--- config.mk ---
export PLATFORM = asap7
export DESIGN_NAME = frame_update_scheduler
export DESIGN_NICKNAME = d
export VERILOG_FILES = /design/src/rtl/frame_update_scheduler.sv
export SDC_FILE = /design/constraint.sdc
export NUM_CORES = 1
export LEC_CHECK = 0
export BUFFER_PORTS_ARGS = -buffer_cell BUFx4_ASAP7_75t_R
export CORE_ASPECT_RATIO = 1.25
export CORE_MARGIN = 1.5
export CORE_UTILIZATION = 40
export CORNER = BC
export DETAILED_ROUTE_END_ITERATION = 12
export GPL_TIMING_DRIVEN = 0
export PLACE_DENSITY = 0.62
export SYNTH_ARGS = -nofsm -noshare
export SYNTH_HDL_FRONTEND = slang
export SYNTH_SLANG_ARGS = --single-unit
--- constraint.sdc ---
# times in ps, capacitances in fF
create_clock -name clk -period 292 [get_ports clk]
set_clock_uncertainty 10 [all_clocks]
set_input_delay 29.2 -clock clk [delete_from_list [all_inputs] [get_ports clk]]
set_output_delay 29.2 -clock clk [all_outputs]
set_load 1 [all_outputs]
--- src/rtl/frame_update_scheduler.sv ---
// Frame update scheduler: per-slot shadow registers committed to the character
// position RAM during vertical blanking. Optional frame counter: FRAME_UPDATE_FRAME_CNT_EN.
module frame_update_scheduler #(
  parameter int DATA_W  = 12,
  parameter int NUM_REQ = 4
) (
  input  logic                      clk,
  input  logic                      reset,
  input  logic                      vblank,
  input  logic [NUM_REQ-1:0]        req_valid,
  input  logic [NUM_REQ*DATA_W-1:0] req_data,
  output logic [NUM_REQ-1:0]        req_ready,
  output logic                      wr_en,
  output logic [1:0]                wr_addr,
  output logic [DATA_W-1:0]         wr_data,
  output logic                      commit_busy,
  output logic                      commit_done,
  output logic [15:0]               frame_cnt
);

  typedef enum logic [1:0] {IDLE, COMMIT, DONE} state_t;

  state_t              state;
  logic                vblank_d;
  logic [NUM_REQ-1:0]  pending;
  logic [DATA_W-1:0]   shadow [NUM_REQ];
  logic [1:0]          rr_ptr;

  logic                vb_rise;
  logic                found;
  logic [1:0]          sel;
  logic [1:0]          next_ptr;
  logic                issue;
  logic [NUM_REQ-1:0]  accept;
  int unsigned         idx;

  assign vb_rise = vblank & ~vblank_d;

  // First pending slot at or after rr_ptr, wrapping at NUM_REQ.
  always_comb begin
    found = 1'b0;
    sel   = rr_ptr;
    idx   = 0;
    for (int unsigned k = 0; k < NUM_REQ; k++) begin
      idx = 32'(rr_ptr) + k;
      if (idx >= NUM_REQ) idx = idx - NUM_REQ;
      if (!found && pending[idx]) begin
        found = 1'b1;
        sel   = 2'(idx);
      end
    end
  end

  assign next_ptr = (32'(sel) == NUM_REQ - 1) ? 2'd0 : sel + 2'd1;
  assign issue    = found & (((state == IDLE) & vb_rise) | ((state == COMMIT) & vblank));

  always_comb begin
    for (int unsigned i = 0; i < NUM_REQ; i++) begin
      req_ready[i] = !(wr_en && (32'(wr_addr) == i));
      accept[i]    = req_valid[i] & req_ready[i];
    end
  end

  // A fresh accept wins over the clear so a newer value is never lost.
  always_ff @(posedge clk or posedge reset) begin
    if (reset) begin
      pending <= '0;
      for (int unsigned i = 0; i < NUM_REQ; i++) shadow[i] <= '0;
    end else begin
      for (int unsigned i = 0; i < NUM_REQ; i++) begin
        if (accept[i]) begin
          shadow[i]  <= req_data[i*DATA_W +: DATA_W];
          pending[i] <= 1'b1;
        end else if (issue && (32'(sel) == i)) begin
          pending[i] <= 1'b0;
        end
      end
    end
  end

  always_ff @(posedge clk or posedge reset) begin
    if (reset) begin
      state       <= IDLE;
      vblank_d    <= 1'b0;
      rr_ptr      <= '0;
      wr_en       <= 1'b0;
      wr_addr     <= '0;
      wr_data     <= '0;
      commit_busy <= 1'b0;
      commit_done <= 1'b0;
    end else begin
      vblank_d    <= vblank;
      wr_en       <= 1'b0;
      commit_done <= 1'b0;
      if (issue) begin
        wr_en   <= 1'b1;
        wr_addr <= sel;
        wr_data <= shadow[sel];
        rr_ptr  <= next_ptr;
      end
      case (state)
        IDLE: begin
          if (vb_rise) begin
            state       <= COMMIT;
            commit_busy <= 1'b1;
          end
        end
        COMMIT: begin
          if (!vblank) begin
            state       <= IDLE;
            commit_busy <= 1'b0;
          end else if (!found) begin
            state       <= DONE;
            commit_busy <= 1'b0;
            commit_done <= 1'b1;
          end
        end
        DONE:    state <= IDLE;
        default: state <= IDLE;
      endcase
    end
  end

`ifdef FRAME_UPDATE_FRAME_CNT_EN
  logic [15:0] frame_cnt_q;

  always_ff @(posedge clk or posedge reset) begin
    if (reset)               frame_cnt_q <= '0;
    else if (state == DONE)  frame_cnt_q <= frame_cnt_q + 16'd1;
  end

  assign frame_cnt = frame_cnt_q;
`else
  assign frame_cnt = '0;
`endif

endmodule

--- asap7_excerpts/config.mk ---
# Excerpt of asap7/config.mk
# A value set with ?= is a default, which the design's own settings replace.
export DONT_USE_CELLS          = *x1p*_ASAP7* *xp*_ASAP7*
export DONT_USE_CELLS          += SDF* ICG*
export IO_PLACER_H             ?= M4
export IO_PLACER_V             ?= M5
export PLACE_DENSITY ?= 0.60
export MIN_ROUTING_LAYER       ?= M2
export MIN_CLK_ROUTING_LAYER   ?= M4
export MAX_ROUTING_LAYER       ?= M7
--- asap7_excerpts/tech.lef ---
# Excerpt of asap7/lef/asap7_tech_1x_201209.lef
LAYER M2
  TYPE ROUTING ;
  DIRECTION HORIZONTAL ;
  WIDTH 0.018 ;
  PITCH 0.045 0.036 ;
END M2
LAYER M3
  TYPE ROUTING ;
  DIRECTION VERTICAL ;
  PITCH 0.036 ;
  WIDTH 0.018 ;
END M3
LAYER M4
  TYPE ROUTING ;
  DIRECTION HORIZONTAL ;
  PITCH 0.048 ;
  WIDTH 0.024 ;
END M4
LAYER M5
  TYPE ROUTING ;
  DIRECTION VERTICAL ;
  PITCH 0.048 ;
  WIDTH 0.024 ;
END M5
LAYER M6
  TYPE ROUTING ;
  DIRECTION HORIZONTAL ;
  PITCH 0.064 ;
  WIDTH 0.032 ;
END M6
LAYER M7
  TYPE ROUTING ;
  DIRECTION VERTICAL ;
  PITCH 0.064 ;
  WIDTH 0.032 ;
  TYPE ROUTING ;
  DIRECTION VERTICAL ;
END M7
# Excerpt of asap7/lef/asap7sc7p5t_28_R_1x_220121a.lef
SITE asap7sc7p5t
  CLASS CORE ;
  SIZE 0.054 BY 0.270 ;
END asap7sc7p5t
--- asap7_excerpts/setRC.tcl ---
# Excerpt of asap7/setRC.tcl
# kohm/um and fF/um, for estimates until the routed wires are extracted.
set_layer_rc -layer M2 -resistance 4.62311E-02 -capacitance 1.84542E-01
set_layer_rc -layer M3 -resistance 3.63251E-02 -capacitance 1.53955E-01
set_layer_rc -layer M4 -resistance 2.03083E-02 -capacitance 1.89434E-01
set_layer_rc -layer M5 -resistance 1.93005E-02 -capacitance 1.71593E-01
set_layer_rc -layer M6 -resistance 1.18619E-02 -capacitance 1.76146E-01
set_layer_rc -layer M7 -resistance 1.25311E-02 -capacitance 1.47030E-01
set_wire_rc -signal -resistance 3.23151E-02 -capacitance 1.73323E-01
set_wire_rc -clock -resistance 5.13971E-02 -capacitance 1.44549E-01
--- asap7_excerpts/cells.lib ---
/* An excerpt, not the whole library; the values are those that the flow read. Cells: for some kinds
   of gate, the type with the most total area after synthesis of the first run. It also covers part
   of the worst setup path after layout of the first run. Delay tables are given for some arcs of
   that path. Of an arc's conditions, only those that set its delay on the path are kept. Units and
   nominal conditions, the same in each file, are given once. Other cells, attributes and tables are
   omitted. */
/* asap7/lib/NLDM/asap7sc7p5t_AO_RVT_FF_nldm_211120.lib.gz */
library (asap7sc7p5t_AO_RVT_FF_nldm_211120) {
  delay_model : table_lookup;
  capacitive_load_unit (1,ff);
  leakage_power_unit : "1pW";
  time_unit : "1ps";
  voltage_unit : "1V";
  nom_temperature : 0;
  nom_voltage : 0.77;
  operating_conditions (PVT_0P77V_0C) {
    process : 1;
    temperature : 0;
    voltage : 0.77;
  }
  lu_table_template (delay_template_7x7_x1) {
    variable_1 : input_net_transition;
    variable_2 : total_output_net_capacitance;
  }
  cell (AO21x1_ASAP7_75t_R) {
    area : 0.08748;
    leakage_power () {
      value : 82.0151;
    }
    pin (Y) {
      direction : output;
      function : "(A1 * A2) + (B)";
      max_capacitance : 46.08;
    }
    pin (A1) {
      direction : input;
      capacitance : 0.620008;
      rise_capacitance : 0.620008;
      fall_capacitance : 0.611597;
    }
    pin (A2) {
      direction : input;
      capacitance : 0.634173;
      rise_capacitance : 0.634173;
      fall_capacitance : 0.634001;
    }
    pin (B) {
      direction : input;
      capacitance : 0.634463;
      rise_capacitance : 0.626818;
      fall_capacitance : 0.634463;
    }
  }
  cell (AO221x1_ASAP7_75t_R) {
    area : 0.1458;
    pin (Y) {
      direction : output;
      function : "(A1 * A2) + (B1 * B2) + (C)";
      max_capacitance : 46.08;
      timing () {
        related_pin : "C";
        timing_sense : positive_unate;
        timing_type : combinational;
        when : "(A1 * !A2 * !B1 * !B2)";
        cell_rise (delay_template_7x7_x1) {
          index_1 ("5, 10, 20, 40, 80, 160, 320");
          index_2 ("0.72, 1.44, 2.88, 5.76, 11.52, 23.04, 46.08");
          values ( \
            "13.4807, 15.7211, 19.7444, 27.4206, 42.5689, 72.7625, 133.066", \
            "15.1117, 17.3482, 21.3707, 29.0675, 44.1842, 74.401, 134.704", \
            "17.8943, 20.1265, 24.1616, 31.8582, 47.0046, 77.2128, 137.52", \
            "21.8654, 24.1632, 28.2528, 36.0039, 51.1448, 81.3528, 141.668", \
            "27.0919, 29.5094, 33.659, 41.4184, 56.6382, 86.8842, 147.215", \
            "33.73, 36.3483, 40.6917, 48.4312, 63.6048, 93.8714, 154.247", \
            "41.6837, 44.7089, 49.4187, 57.4, 72.5969, 102.829, 163.633" \
          );
        }
      }
    }
    pin (A1) {
      direction : input;
      capacitance : 0.524398;
      rise_capacitance : 0.51688;
      fall_capacitance : 0.524398;
    }
    pin (A2) {
      direction : input;
      capacitance : 0.490212;
      rise_capacitance : 0.487368;
      fall_capacitance : 0.490212;
    }
    pin (B1) {
      direction : input;
      capacitance : 0.570435;
      rise_capacitance : 0.570421;
      fall_capacitance : 0.570435;
    }
    pin (B2) {
      direction : input;
      capacitance : 0.537586;
      rise_capacitance : 0.537586;
      fall_capacitance : 0.532511;
    }
    pin (C) {
      direction : input;
      capacitance : 0.534412;
      rise_capacitance : 0.526688;
      fall_capacitance : 0.534412;
    }
  }
}
/* asap7/lib/NLDM/asap7sc7p5t_INVBUF_RVT_FF_nldm_220122.lib.gz */
library (asap7sc7p5t_INVBUF_RVT_FF_nldm_211120) {
  cell (BUFx2_ASAP7_75t_R) {
    area : 0.0729;
    leakage_power () {
      value : 86.9786;
    }
    pin (Y) {
      direction : output;
      function : "A";
      max_capacitance : 92.16;
    }
    pin (A) {
      direction : input;
      capacitance : 0.577042;
      rise_capacitance : 0.577042;
      fall_capacitance : 0.576706;
    }
  }
}
/* asap7/lib/NLDM/asap7sc7p5t_OA_RVT_FF_nldm_211120.lib.gz */
library (asap7sc7p5t_OA_RVT_FF_nldm_211120) {
  cell (OA21x2_ASAP7_75t_R) {
    area : 0.10206;
    leakage_power () {
      value : 118.393;
    }
    pin (Y) {
      direction : output;
      function : "(A1 * B) + (A2 * B)";
      max_capacitance : 92.16;
    }
    pin (A1) {
      direction : input;
      capacitance : 0.618357;
      rise_capacitance : 0.61012;
      fall_capacitance : 0.618357;
    }
    pin (A2) {
      direction : input;
      capacitance : 0.64849;
      rise_capacitance : 0.64849;
      fall_capacitance : 0.648421;
    }
    pin (B) {
      direction : input;
      capacitance : 0.636321;
      rise_capacitance : 0.636321;
      fall_capacitance : 0.629252;
    }
  }
}
/* asap7/lib/NLDM/asap7sc7p5t_SIMPLE_RVT_FF_nldm_211120.lib.gz */
library (asap7sc7p5t_SIMPLE_RVT_FF_nldm_250407) {
  lu_table_template (delay_template_7x7) {
    variable_1 : input_net_transition;
    variable_2 : total_output_net_capacitance;
  }
  cell (AND2x4_ASAP7_75t_R) {
    area : 0.1458;
    pin (Y) {
      direction : output;
      function : "(A * B)";
      max_capacitance : 184.32;
      timing () {
        related_pin : "B";
        timing_sense : positive_unate;
        timing_type : combinational;
        cell_fall (delay_template_7x7) {
          index_1 ("5, 10, 20, 40, 80, 160, 320");
          index_2 ("2.88, 5.76, 11.52, 23.04, 46.08, 92.16, 184.32");
          values ( \
            "13.4097, 15.6306, 19.4285, 26.3921, 39.9107, 66.7914, 120.504", \
            "15.0591, 17.2763, 21.0805, 28.056, 41.5883, 68.4676, 122.182", \
            "18.1853, 20.4022, 24.2237, 31.2055, 44.7275, 71.606, 125.311", \
            "22.8465, 25.1844, 29.1194, 36.151, 49.6807, 76.5876, 130.276", \
            "29.4255, 31.9446, 36.0334, 43.1891, 56.745, 83.6354, 137.277", \
            "38.9114, 41.6978, 46.0951, 53.4062, 66.9431, 93.8218, 147.538", \
            "52.9285, 56.0654, 60.989, 68.76, 82.4156, 109.209, 162.919" \
          );
        }
      }
    }
    pin (A) {
      direction : input;
      capacitance : 1.12829;
      rise_capacitance : 1.12829;
      fall_capacitance : 1.10568;
    }
    pin (B) {
      direction : input;
      capacitance : 1.0873;
      rise_capacitance : 1.08537;
      fall_capacitance : 1.0873;
    }
  }
  cell (NAND2x1_ASAP7_75t_R) {
    area : 0.08748;
    cell_leakage_power : 73.0228;
    leakage_power () {
      value : 73.0228;
    }
    pin (Y) {
      direction : output;
      function : "(!A) + (!B)";
      max_capacitance : 46.08;
    }
    pin (A) {
      direction : input;
      capacitance : 1.07898;
      rise_capacitance : 1.07898;
      fall_capacitance : 1.04531;
    }
    pin (B) {
      direction : input;
      capacitance : 1.08055;
      rise_capacitance : 1.07894;
      fall_capacitance : 1.08055;
    }
  }
}
/* asap7/lib/NLDM/asap7sc7p5t_SEQ_RVT_FF_nldm_220123.lib */
library (asap7sc7p5t_SEQ_RVT_FF_nldm_220123) {
  cell (DFFASRHQNx1_ASAP7_75t_R) {
    area : 0.37908;
    leakage_power () {
      value : 190.671;
    }
    pin (QN) {
      direction : output;
      function : "IQN";
      max_capacitance : 46.08;
    }
    pin (CLK) {
      direction : input;
      capacitance : 0.503152;
      rise_capacitance : 0.503152;
      fall_capacitance : 0.502958;
    }
    pin (D) {
      direction : input;
      capacitance : 0.623429;
      rise_capacitance : 0.623429;
      fall_capacitance : 0.620511;
    }
    pin (RESETN) {
      direction : input;
      capacitance : 0.802909;
      rise_capacitance : 0.802909;
      fall_capacitance : 0.800303;
    }
    pin (SETN) {
      direction : input;
      capacitance : 1.16446;
      rise_capacitance : 1.16211;
      fall_capacitance : 1.16446;
    }
    ff (IQN,IQNN) {
      clear : "!SETN";
      clocked_on : "CLK";
      next_state : "!D";
      preset : "!RESETN";
    }
  }
}
* Yosys cells after proc, flatten, opt, wreduce, memory -nomap -nowiden
Index checks and enable logic that the tools add are counted.
W data, S select, Z words.
** Word-level totals
- Register bits after elaboration :: 74
- Latch bits :: 0
- RAM bits :: 0
- ROM bits :: 0
- Input bits :: 55
- Logic and storage cells :: 125
- Memories :: 0
** Cells by class
- $add $sub $neg :: 8
- $mul :: 0
- Divide/modulo/power cells :: 0
- $lt $le $gt $ge :: 9
- Equal/unequal tests :: 9
- Shifts and indexed selects :: 0
- Mux-type cells :: 44
- Bitwise operators :: 11
- Reduce and logical (&&, ||, !) cells :: 28
** Operators with widths (number)
- $lt A32 B3 Y1 const B :: 4
- $mux W32 :: 4
- $bmux W12 S2 :: 1
- $mux W12 :: 2
- $mux W1 :: 23
- $mux W2 :: 8
- $ge A3 B3 Y1 const B :: 4
- $sub A3 B3 Y4 const B :: 3
- $logic_and A1 B1 Y1 :: 11
- $reduce_bool A2 Y1 :: 5
- $and A1 B1 Y1 :: 8
- $bmux W1 S2 :: 4
- $eq A2 B2 Y1 const B :: 4
- $logic_not A1 Y1 :: 7
- $add A2 B2 Y3 const B :: 2
- $eq A2 B1 Y1 const B :: 3
- $logic_not A2 Y1 :: 3
- $pmux W2 S2 :: 1
- $sub A2 B3 Y4 const B :: 1
- $add A2 B1 Y3 const B :: 1
- $ge A2 B3 Y1 const B :: 1
- $ne A3 B3 Y1 const B :: 1
- $not A2 Y3 :: 1
- $reduce_and A3 Y1 :: 1
- 6 further kinds :: 6

* Depth between registers and ports, before layout
Gate-level depths: netlist of the first run.
- Depth in word-level cells :: 18
- Gate-level depth with buffers :: 9

* Worst setup path before layout of the first run
No wires, ideal clock.
- Path type :: flip-flop to flip-flop
- Start point :: register pending[1]
- End point :: register wr_data[5]
- Setup time :: 14.9 ps
- Arrival time :: 197.8 ps
- Setup slack :: 69.3 ps
- Stages on the path, launching flop included :: 8
- Path buffers :: 2
- Period minus slack after synthesis :: 222.7 ps
- Path through :: DFFASRHQNx1 -> AND2x4 -> AO32x1 -> BUFx6f -> AOI211x1 -> BUFx2 -> OA211x2 -> AO221x1
** On the way
- Word-level cells in the longest chain between the ends :: 16
- Elaborated cells on any way between the ends :: 27
- Those cells by class :: 19 x mux; 2 x bitwise; 6 x reduce/logical
** RTL lines
- start, declared :: line 25 : logic [NUM_REQ-1:0] pending;
- start signal, assigned :: line 67 : pending <= '0;
- start signal, assigned by index :: line 73 : pending[i] <= 1'b1;
- start signal, assigned by index :: line 75 : pending[i] <= 1'b0;
- $bmux W1 S2 :: line 47 : if (!found && pending[idx]) begin
- $mux W1 (not written as such) :: line 47
- $mux W1 :: line 47
- $logic_not A1 Y1 :: line 47
- $logic_and A1 B1 Y1 :: line 47
- $mux W1 :: line 47
- $logic_not A1 Y1 :: line 47
- $logic_and A1 B1 Y1 :: line 47
- $mux W1 :: line 47
- $logic_not A1 Y1 :: line 47
- $logic_and A1 B1 Y1 :: line 47
- $mux W2 :: line 47
- $not A2 Y3 (not written as such) :: line 98 : wr_data <= shadow[sel];
- $bmux W12 S2 :: line 98
- $mux W12 (not written as such) (2 in a row) :: line 98
- end signal, assigned :: line 98
- end, declared :: line 15 : output logic [DATA_W-1:0] wr_data,
Parallel ways exist; a longest one is shown, timed or not. The select of a mux whose other input is x is not followed.
A chain may end at the register's enable or synchronous reset.

* Worst setup path after layout of the first run
- Start point :: register pending[1]
- End point :: register wr_data[3]
Same word-level chain as after synthesis.

* Cells and area after synthesis of the first run, for the excerpt's cell types
** Instances and area
- DFFASRHQNx1 :: number 74, total area 28.052 um^2
- OA21x2 :: number 51, total area 5.205 um^2
- NAND2x1 :: number 50, total area 4.374 um^2
- BUFx2 :: number 32, total area 2.333 um^2
- AO21x1 :: number 20, total area 1.750 um^2
- AO221x1 :: number 12, total area 1.750 um^2
- AND2x4 :: number 1, total area 0.146 um^2
- other types (23) :: number 129, total area 11.372 um^2
- all cells :: number 369, total area 54.981 um^2

* Worst setup path after layout of the first run, arc by arc
Extracted parasitics: loads include the wires, and delays are computed at the effective capacitance, not at the whole load.
** Start of the path
- Path type :: flip-flop to flip-flop
- Clock arrival at the launching flip-flop :: 46.5 ps
** Arcs
- DFFASRHQNx1 :: arc CLK->QN, edges rise->fall, input wire delay 0.0 ps, input slew 16.7 ps, load 5.83 fF, cell delay 59.5 ps, output arrival 106.0 ps
- AND2x4 :: arc B->Y, edges fall->fall, input wire delay 1.1 ps, input slew 42.3 ps, load 1.54 fF, cell delay 22.1 ps, output arrival 129.2 ps
- AO32x1 :: arc B2->Y, edges fall->fall, input wire delay 0.2 ps, input slew 6.6 ps, load 1.42 fF, cell delay 23.8 ps, output arrival 153.2 ps
- BUFx6f :: arc A->Y, edges fall->fall, input wire delay 0.1 ps, input slew 12.0 ps, load 7.44 fF, cell delay 16.2 ps, output arrival 169.4 ps
- AOI211x1 :: arc C->Y, edges fall->rise, input wire delay 0.4 ps, input slew 10.3 ps, load 4.33 fF, cell delay 23.7 ps, output arrival 193.5 ps
- BUFx2 :: arc A->Y, edges rise->rise, input wire delay 0.5 ps, input slew 45.3 ps, load 9.21 fF, cell delay 32.2 ps, output arrival 226.2 ps
- OA211x2 :: arc A2->Y, edges rise->rise, input wire delay 1.1 ps, input slew 32.3 ps, load 0.75 fF, cell delay 24.1 ps, output arrival 251.5 ps
- AO221x1 :: arc C->Y, edges rise->rise, input wire delay 0.1 ps, input slew 8.3 ps, load 0.81 fF, cell delay 14.8 ps, output arrival 266.4 ps
** End of the path
- Arrival time :: 266.4 ps
- Required time :: 314.2 ps
- Setup slack :: 47.8 ps

==> impl_metrics.csv, run 1 <==
group,metric,value,unit
timing,post-route-min-period,244,ps
placed_design,gp_congestion,0.553,
yosys,yosysTopAreaCell,"DFFASRHQNx1",
cts,post_cts_resized,0,
critical_path,slowest_delay,59,ps
die,core-area,135,sq um
critical_path,worstPathMaxFanout,10,
cts,clock_latency,47,ps
placed_design,place_hpwl,1000,microns
timing,holdWs,1.63,ps
yosys,avgSynthCellArea,0.149,sq um
yosys,ys_seq_area_frac,0.510,
yosys,syn_inst,369,
placed_design,io_buffers,75,
critical_path,worstPathRequired,314,ps
critical_path,cp_cell_sequence,"AND2x4, AO32x1, BUFx6f, AOI211x1, BUFx2, OA211x2, AO221x1",
drt,via_per_inst,5.83,
drt,drt_iter0_drc,126,
placed_design,dp.cells,629,
drt,highest_layer,"M5",
yosys,ys_seq_elements,74,
drt,num_vias,4158,
grt,grt_first_pass_wirelength,1990,microns
finish,area_growth,39.1,%
grt,grt-ovfl-total,0,
outcome,outcome,"finished clean",
timing,fin_setup_tns,0,ps
grt,grt_max_degree,44,
yosys,synth_area,55.0,sq um
timing,setup_violations,0,
critical_path,cp_top_family,"compound AO/OA/AOI/OAI gates",
critical_path,arrival,266,ps
drt,dr_wl_m3,662,microns
timing,period_share,0.836,
power,p_total,0.00163,W
cts,cts_made_buffers,9,
critical_path,cp_num_buf_inv,2,
timing,clock.fmax,4090,MHz
die,io_pins,92,
die,die_w,13.5,microns
cts,clk_pin_slew,19,ps
yosys,ys_warn_count,1,
timing,rsz0062_at_grt,"false",
cts,cts_sinks,74,
cts,cts.path.max_buffers,2,
drt,drt_pass1_iterations,4,
timing,hold_viol,0,
drt,wl_per_cell,1.80,microns
run,maxCapViolations,0,
finish,final_nets,669,
cts,h-tree-depth,3,
drt,wl_m2,466,microns
finish,instances_no_fill,713,
power,ir_drop,8590,uV
cts,cts_setup_buffers,0,
drt,drcViolationCount,0,
cts,cts_tree,"built",
die,initial_utilization,0.407,
yosys,synthTopCellsByArea,"DFFASRHQNx1, OA21x2, NAND2x1",
drt,routed-wl-m4,85,microns
die,die-area,217,sq um
min_path,hold_path_class,"input pin to register",
finish,diodes,0,
grt,globalRouteTotalUtil,0.0716,
die,rows,48,
drt,ant_nets,0,
yosys,synth.distinct_cells,30,
timing,worst_pin_slew,112,ps
die,die_h,16.1,microns
critical_path,crit_type,"register to register",
critical_path,critPathLaunchType,"register",
finish,layout-drive-gt1-share,0.452,
power,leakagePower,38.0,nW
critical_path,endpoint_kind,"register",
critical_path,slowest_stage,"DFFASRHQNx1",
yosys,yosysTopAreaCellShare,0.510,
cts,cts_root_buf,"BUFx4",
timing,relSlewSlack,0.649,
drt,wirelength,1280,microns
timing,final_max_slew_viol_count,0,
power,power_density,21300,nW/um^2
grt,grt_pass1_vias,3972,
==> area by class of cell <==
class	count	area, sq um
Clock inverter	1	0.0875
Inverter	39	1.74
Tap cell	96	2.80
Clock buffer	13	1.68
Buffer	40	3.32
Fill cell	785	58.6
Timing Repair Buffer	146	13.1
Multi-Input combinational cell	214	21.8
Tie cell	90	3.94
Sequential cell	74	28.1
==> metal layers <==
metal | track usage | vias to the layer above
M2 | 0.148 | 2264
M5 | 0.0264 | 0
M4 | 0.0231 | 66
M3 | 0.151 | 211
M6 | 0 | 0
M1 | - | 1617
M7 | 0 | -
==> worst reg2reg max path, stage by stage, from the launching register on <==
cell	delay, ps
DFFASRHQNx1	59
AND2x4	23
AO32x1	24
BUFx6f	16
AOI211x1	24
BUFx2	33
OA211x2	25
AO221x1	15
==> path summary, 6_finish.rpt <==
kind | from | endpoint | slack [ps] | cells after the start
min reg2reg | state[0] | commit_busy | 34 | 1
min in group asynchronous | reset | shadow[40] | 9 | 3
max reg2reg | pending[1] | wr_data[3] | 48 | 7
min | req_data[40] | shadow[4] | 2 | 3
max | pending[1] | wr_data[3] | 48 | 7
max in group asynchronous | reset | pending[1] | 192 | 4
==> layout by cell type, fill, tap and decap left out, drive strengths merged <==
| master | instances |
|---|---|
| AO221 | 12 |
| NAND2 | 50 |
| AO21 | 20 |
| AND2 | 13 |
| OA21 | 51 |
| OR3 | 5 |
| OAI21 | 9 |
| OR4 | 2 |
| AOI21 | 10 |
| AO211 | 1 |
| AND5 | 1 |
| AO22 | 2 |
| BUF | 199 |
| AND3 | 5 |
| OA211 | 5 |
| TIEHI | 74 |
| AOI211 | 3 |
| OR2 | 5 |
| AO32 | 7 |
| AND4 | 2 |
| DFFASRHQN | 74 |
| INV | 40 |
| XNOR2 | 1 |
| TIELO | 16 |
| NOR2 | 10 |
==> power breakdown <==
group          total [W]  switching [W]  internal (W)
clock network   0.000273       0.000129      0.000144
logic           0.000794       0.000386      0.000408
registers       0.000560      0.0000705      0.000490
==> registers in the layout (all words and copies together), names as in the netlist <==
| name | cells |
|---|---|
| commit_busy | 1 |
| wr_addr | 2 |
| wr_data | 12 |
| commit_done | 1 |
| rr_ptr | 2 |
| pending | 4 |
| vblank_d | 1 |
| wr_en | 1 |
| state | 2 |
| shadow | 48 |
==> cells in the mapped netlist <==
master,number
DFFASRHQNx1,74
AND4x1,1
TIEHIx1,1
OR4x1,2
AND4x2,1
BUFx2,32
AOI211x1,3
BUFx6f,5
OR2x2,5
AND2x4,1
NOR2x1,10
AO221x1,12
TIELOx1,1
NAND2x1,50
OR3x1,5
XNOR2x2,1
AO211x2,1
AOI21x1,10
INVx2,1
AND3x1,5
BUFx3,3
AND5x1,1
OA21x2,51
OA211x2,5
AND2x2,12
AO21x1,20
AO32x1,7
OAI21x1,9
INVx1,38
AO22x1,2
==> kinds of logic (layout without fill, tap and decap cells) <==
kind of cell              Yosys count  after routing  synth area share
DFF                                74             74             0.510
buffers and inverters              79            239            0.0918
and+or+nand+nor                    93             93             0.151
xor gates and xnor gates            1              1           0.00292
AOI/OAI and AO/OA                 120            120             0.243
other                               2             90           0.00159
==> what timing repair did <==
| item | CTS | global route |
|---|---|---|
| endpoints found under the hold margin | 52 | 18 |
| endpoints found under the setup margin | 0 | 0 |
| hold buffers | 52 | 18 |
==> through the flow <==
step                      utilization  worst slack, ps  instance area, sq um
after floorplan                     -             69.3                  58.8
after global placement          0.513             54.6                  69.3
after detailed placement        0.515             53.2                  69.6
after CTS                       0.557             49.0                  75.2
after global routing            0.566             40.7                  76.5
final                           0.566             47.8                  76.5
Note: power is estimated with default switching activity, not from simulation.
==> inputs of run 2 (changes only) <==
Settings changed: ABC_AREA from default to 1, PLACE_DENSITY 0.62 to 0.61.
Clock period 292 ps to 240 ps, I/O delays scaled along.
==> run 2 against run 1 <==
Effect of this change:
- the flow now finishes with violations (negative setup slack)
- non-clock buffer count is 58 higher
- global-route usage is 0.42 points higher
- die area is 9.8% higher
- first-iteration DRC count is 17% lower
- final cell count is 19% higher
- clock power is 21% higher
- critical endpoint is now wr_data[5]
- count of clock-buffer cells in the layout is 2 lower
- cell area is 17% higher
- largest power group unchanged
- core utilization is 2.0 points higher
- critical path depth is 5 higher
- total power is 79% higher
==> impl_metrics.csv, run 2 <==
group,metric,value,unit
run,maxCapViolations,0,
power,ir_drop,15000,uV
yosys,synth_area,61.8,sq um
yosys,synthArstFlopShare,1.00,
timing,post-route-min-period,283,ps
cts,cts_sinks,74,
critical_path,cp_top_family,"simple AND/OR/NAND/NOR gates",
cts,cts_made_buffers,9,
critical_path,cp_cell_sequence,"BUFx3, XNOR2x2, OAI21x1, NAND2x2, NOR2x2, NAND2x1, OAI21x1, AOI21x1, NOR2x2, INVx4, OAI21x1, AOI21x1",
critical_path,slowest_delay,55,ps
die,rows,51,
drt,ant_nets,0,
timing,worst_pin_slew,127,ps
yosys,synthTopCellsByArea,"DFFASRHQNx1, NAND2x1, OAI21x1",
critical_path,worstPathMaxFanout,8,
yosys,yosys_most_used_dff,"DFFASRHQNx1",
cts,cts_root_buf,"BUFx4",
yosys,synth.distinct_cells,31,
finish,layout_common_cells,"BUFx2, BUFx4, DFFASRHQNx1, TIEHIx1, NAND2x1",
grt,grt-ovfl-total,0,
die,die_h,16.9,microns
power,power_density,32600,nW/um^2
cts,cts_tree,"built",
cts,clk_pin_slew,21,ps
cts,h-tree-depth,3,
drt,drt_iter0_drc,105,
placed_design,io_buffers,75,
timing,relSlewSlack,0.605,
die,io_pins,92,
placed_design,gp_congestion,0.541,
critical_path,slowest_stage,"DFFASRHQNx1",
finish,reg.largest.list,"shadow: 48 flops, wr_data: 12 flops, pending: 4 flops",
grt,grt_first_pass_wirelength,2310,microns
outcome,outcome,"finished, violations left",
critical_path,r2r-start,"rr_ptr[0]",
finish,diodes,0,
grt,grt_max_degree,42,
finish,largest_register_ffs,48,
critical_path,r2r-end,"wr_data[5]",
drt,drt_pass1_iterations,2,
yosys,yosysTopAreaCell,"DFFASRHQNx1",
finish,regMostFlops,"shadow",
finish,design_area,89.4,sq um
critical_path,critPathLaunchType,"register",
power,leakagePower,47.1,nW
critical_path,path_common_cell,"OAI21x1",
finish,final_nets,795,
drt,via_per_inst,5.69,
yosys,ys_seq_elements,74,
drt,wirelength,1450,microns
timing,rsz0062_at_grt,"true",
timing,hold_viol,0,
grt,grt_pass1_vias,4800,
critical_path,endpoint_kind,"register",
critical_path,r2r_cells,12,
yosys,syn_inst,430,
placed_design,place_area,76.8,sq um
yosys,yosysTopAreaCellShare,0.454,
yosys,synth_common_cells,"DFFASRHQNx1, NAND2x1, OAI21x1",
yosys,ys_warn_count,1,
timing,setup_violations,22,
drt,drcViolationCount,0,
timing,clock.fmax,3540,MHz
critical_path,path_depth,12,
finish,area_growth,44.7,%
critical_path,crit_type,"register to register",
critical_path,cp_num_buf_inv,2,
timing,layout_setup_ws,-42.9,ps
yosys,yosysMostFrequentCell,"DFFASRHQNx1",
timing,fin_setup_tns,-756,ps
critical_path,reg2reg_setup_slack,-43,ps
cts,cts.path.max_buffers,2,
finish,instances_no_fill,847,
yosys,ys_seq_area_frac,0.454,
timing,final_max_slew_viol_count,0,
finish,layout_commonest_cell,"BUFx2",
grt,globalRouteTotalUtil,0.0758,
finish,layout-drive-gt1-share,0.456,
die,initial_utilization,0.405,
drt,num_vias,4821,
placed_design,place_hpwl,1080,microns
timing,period_share,1.18,
yosys,avgSynthCellArea,0.144,sq um
drt,wl_per_cell,1.71,microns
die,die-area,238,sq um
placed_design,dp.cells,696,
die,core-area,152,sq um
cts,clock_latency,49,ps
outcome,violations,"negative setup slack",
critical_path,arrival,307,ps
die,die_w,14.1,microns
min_path,hold_path_class,"input pin to async pin",
critical_path,worstPathRequired,264,ps
## run 2: logic make-up (layout without fill, tap and decap cells)
kind of cell / after synthesis / after routing / share of synthesized area
buffers and inverters: 68 / 295 / 0.0696
flip-flops: 74 / 74 / 0.454
XOR/XNOR: 2 / 2 / 0.00519
AND/OR/NAND/NOR: 153 / 153 / 0.246
other: 2 / 90 / 0.00142
AO/OA/AOI/OAI: 131 / 131 / 0.223
## run 2: final cells by class
cell class              count  area (sq um)
tie cells                  90          3.94
flip-flops and latches     74          28.1
fillers                   855          63.0
well taps                 102          2.97
repair buffers            212          18.7
clock buffers              11          1.33
plain buffers              32          2.64
inverters                  35          1.72
clock inverters             5         0.437
multi-input cells         286          29.6
## run 2: per-layer routing
| layer | wire, microns | vias to the layer above | track usage |
|---|---|---|---|
| M2 | 502 | 2619 | 0.153 |
| M7 | 0 | - | 0 |
| M6 | 0 | 0 | 0 |
| M3 | 786 | 226 | 0.166 |
| M5 | 69 | 0 | 0.0266 |
| M4 | 91 | 69 | 0.0209 |
| M1 | - | 1907 | - |
## run 2: per-stage QoR
step                      utilization  total power (W)  worst slack [ps]  hold WS, ps
after floorplan                     -          0.00201             -32.0         4.03
after global placement          0.502          0.00227             -53.9         21.9
after detailed placement        0.504          0.00228             -55.4         21.9
after CTS                       0.579          0.00284             -44.0         1.60
after global routing            0.586          0.00302             -51.6         1.65
final                           0.586          0.00291             -42.9         1.20
## run 2: how the worst max path moves through the flow
| stage | startpoint | endpoint | slack (ps) |
|---|---|---|---|
| 2_1_floorplan | rr_ptr[0] | rr_ptr[1] | -32 |
| 3_3_place_gp | rr_ptr[0] | wr_data[5] | -54 |
| 3_5_place_dp | rr_ptr[0] | wr_data[5] | -55 |
| 4_1_cts | rr_ptr[0] | wr_data[11] | -44 |
| 5_1_grt | rr_ptr[0] | wr_data[5] | -52 |
| 6_report | rr_ptr[0] | wr_data[5] | -43 |
## run 2: where the power goes
group | switching (W) | total (W) | internal, W
Sequential | 0.000114 | 0.000735 | 0.000621
Combinational | 0.00100 | 0.00185 | 0.000846
Clock | 0.000181 | 0.000331 | 0.000149
Total | 0.00130 | 0.00291 | 0.00162
## run 2: repair_timing
action / CTS / global route
gates cloned: 2 / 0
gates resized for setup: 10 / 1
hold buffers: 100 / 0
pin swaps: 16 / 16
setup endpoints to repair: 22 / 22
setup buffers: 20 / 14
hold endpoints to repair: 82 / 0
## run 2: worst min-delay path: cells and delay by family
family	cells	cell delay, ps
buffers and inverters	3	64
==> inputs of run 3 (changes only) <==
Settings changed: CORE_ASPECT_RATIO 1.25 to 0.6, SETUP_SLACK_MARGIN from default to 5.0, SKIP_LAST_GASP from default to 1.
==> run 3 against run 2 <==
Effect of this change:
- the flow still finishes with violations (negative setup slack)
- count of clock-buffer cells in the layout is the same
- combinational power is 6% higher
- die area rose by 0.82%
- sequential cell count stayed put
- total power up 4.6%
- sequential power barely moved
- critical path depth did not move
- clock power increased by 3%
- critical path type unchanged
==> impl_metrics.csv, run 3 (synthesis results as in run 2) <==
group,metric,value,unit
critical_path,worstPathMaxFanout,6,
critical_path,r2r-end,"wr_data[3]",
die,die_h,12.6,microns
grt,grt_max_degree,43,
outcome,violations,"negative setup slack",
timing,clock.fmax,3580,MHz
critical_path,reg2reg_setup_slack,-40,ps
grt,globalRouteTotalUtil,0.0770,
power,power_density,33600,nW/um^2
critical_path,critPathLaunchType,"register",
timing,relSlewSlack,0.628,
power,p_total,0.00305,W
finish,regMostFlops,"shadow",
finish,layout_commonest_cell,"BUFx2",
outcome,outcome,"finished, violations left",
finish,layout-drive-gt1-share,0.472,
die,die-area,240,sq um
drt,drt_iter0_drc,103,
critical_path,endpoint_kind,"register",
drt,num_vias,4965,
drt,drcViolationCount,0,
cts,clock_latency,49,ps
die,initial_utilization,0.409,
finish,final_nets,806,
grt,grt_use_m3,0.127,
drt,drt_pass1_iterations,3,
timing,rsz0062_at_grt,"true",
critical_path,r2r_cells,12,
critical_path,crit_type,"register to register",
critical_path,r2r-start,"rr_ptr[0]",
min_path,hold_path_class,"input pin to async pin",
die,core-area,151,sq um
timing,setup_violations,22,
placed_design,place_hpwl,1120,microns
placed_design,place_area,75.9,sq um
timing,holdWs,0.894,ps
finish,diodes,0,
cts,clk_pin_slew,21,ps
drt,via_per_inst,6.01,
placed_design,io_buffers,75,
critical_path,arrival,304,ps
finish,area_growth,46.9,%
run,maxCapViolations,0,
drt,wirelength,1520,microns
grt,top_usage_layer,"M2",
grt,grt-ovfl-total,0,
grt,grt_pass1_vias,4626,
timing,period_share,1.17,
cts,cts_sinks,74,
timing,layout_setup_ws,-39.7,ps
cts,cts_root_buf,"BUFx4",
timing,final_max_slew_viol_count,0,
power,leakagePower,49.1,nW
finish,reg.largest.list,"shadow: 48 flops, wr_data: 12 flops, pending: 4 flops",
cts,h-tree-depth,3,
grt,use_m2,0.210,
timing,fin_setup_tns,-655,ps
die,die_w,19.0,microns
timing,hold_viol,0,
placed_design,gp_congestion,0.542,
cts,cts_made_buffers,9,
die,io_pins,92,
drt,ant_nets,0,
cts,cts_tree,"built",
power,ir_drop,9610,uV
finish,design_area,90.7,sq um
timing,post-route-min-period,280,ps
drt,wl_per_cell,1.84,microns
grt,grt_first_pass_wirelength,2400,microns
finish,layout_common_cells,"BUFx2, BUFx4, DFFASRHQNx1, TIEHIx1, NAND2x1",
grt,m4_usage,0.0269,
finish,largest_register_ffs,48,
critical_path,worstPathRequired,264,ps
timing,worst_pin_slew,119,ps
cts,cts.path.max_buffers,2,
die,rows,35,
run 3: changes by cell type in the layout (fill, tap and decap cells not counted), moves of 2 or more:
cell | before | now
CKINVDCx5p33 | 0 | 2
INVx3 | 4 | 2
NOR2x2 | 8 | 12
NOR2x1 | 34 | 30
BUFx6f | 8 | 13
BUFx3 | 32 | 36
run 3: layer usage:
metal | up-vias | routed length, microns | share of wire
M3 | 282 | 630 | 0.41
M7 | - | 0 | 0
M1 | 1928 | - | -
M5 | 0 | 40 | 0.026
M2 | 2707 | 708 | 0.46
M4 | 48 | 144 | 0.095
M6 | 0 | 0 | 0
run 3: worst max-delay path by stage:
| stage | start | to |
|---|---|---|
| 3_3_place_gp | rr_ptr[0] | wr_data[10] |
| 6_report | rr_ptr[0] | wr_data[3] |
| 3_5_place_dp | rr_ptr[0] | wr_data[5] |
| 4_1_cts | rr_ptr[0] | rr_ptr[1] |
| 5_1_grt | rr_ptr[0] | wr_data[3] |
| 2_1_floorplan | rr_ptr[0] | rr_ptr[1] |
run 3: area by class of cell:
type                            count  area, sq um
Buffer                             33         2.78
Sequential cell                    74         28.1
Timing Repair Buffer              222         19.8
Fill cell                         800         60.3
Tap cell                           70         2.04
Tie cell                           90         3.94
Inverter                           35         1.74
Clock inverter                      5        0.933
Multi-Input combinational cell    286         30.1
Clock buffer                       11         1.33
run 3: report_power, final:
part / internal, W / switching, W
sequential: 0.000621 / 0.000114
combinational: 0.000917 / 0.00105
clock: 0.000154 / 0.000189
total: 0.00169 / 0.00136
run 3: stage by stage:
| stage | setup WS (ps) | cells | utilization |
|---|---|---|---|
| final | -39.7 | 826 | 0.601 |
| after global routing | -45.7 | 826 | 0.601 |
| after CTS | -36.7 | 810 | 0.588 |
| after detailed placement | -59.1 | 664 | 0.503 |
| after global placement | -55.5 | 663 | 0.500 |
| after floorplan | -32.0 | 518 | - |
run 3: worst max-delay path, stage by stage, from the launching register on:
cell and delay [ps]:
DFFASRHQNx1 50, BUFx3 18, XNOR2x2 34, OAI21x1 12, OAI21x1 20, INVx2 13, NOR2x2 15, NAND2x2 17
NAND2x2 16, BUFx6f 20, OAI21x1 12, AOI21x1 13, AOI21x1 10
run 3: what timing repair did:
item / in CTS / in global routing
cloned: 2 / 1
resized for setup: 11 / 8
setup buffers: 28 / 15
pin swaps: 17 / 22
setup endpoints to repair: 22 / 22
hold buffers: 100 / 0
endpoints found under the hold margin: 84 / 0
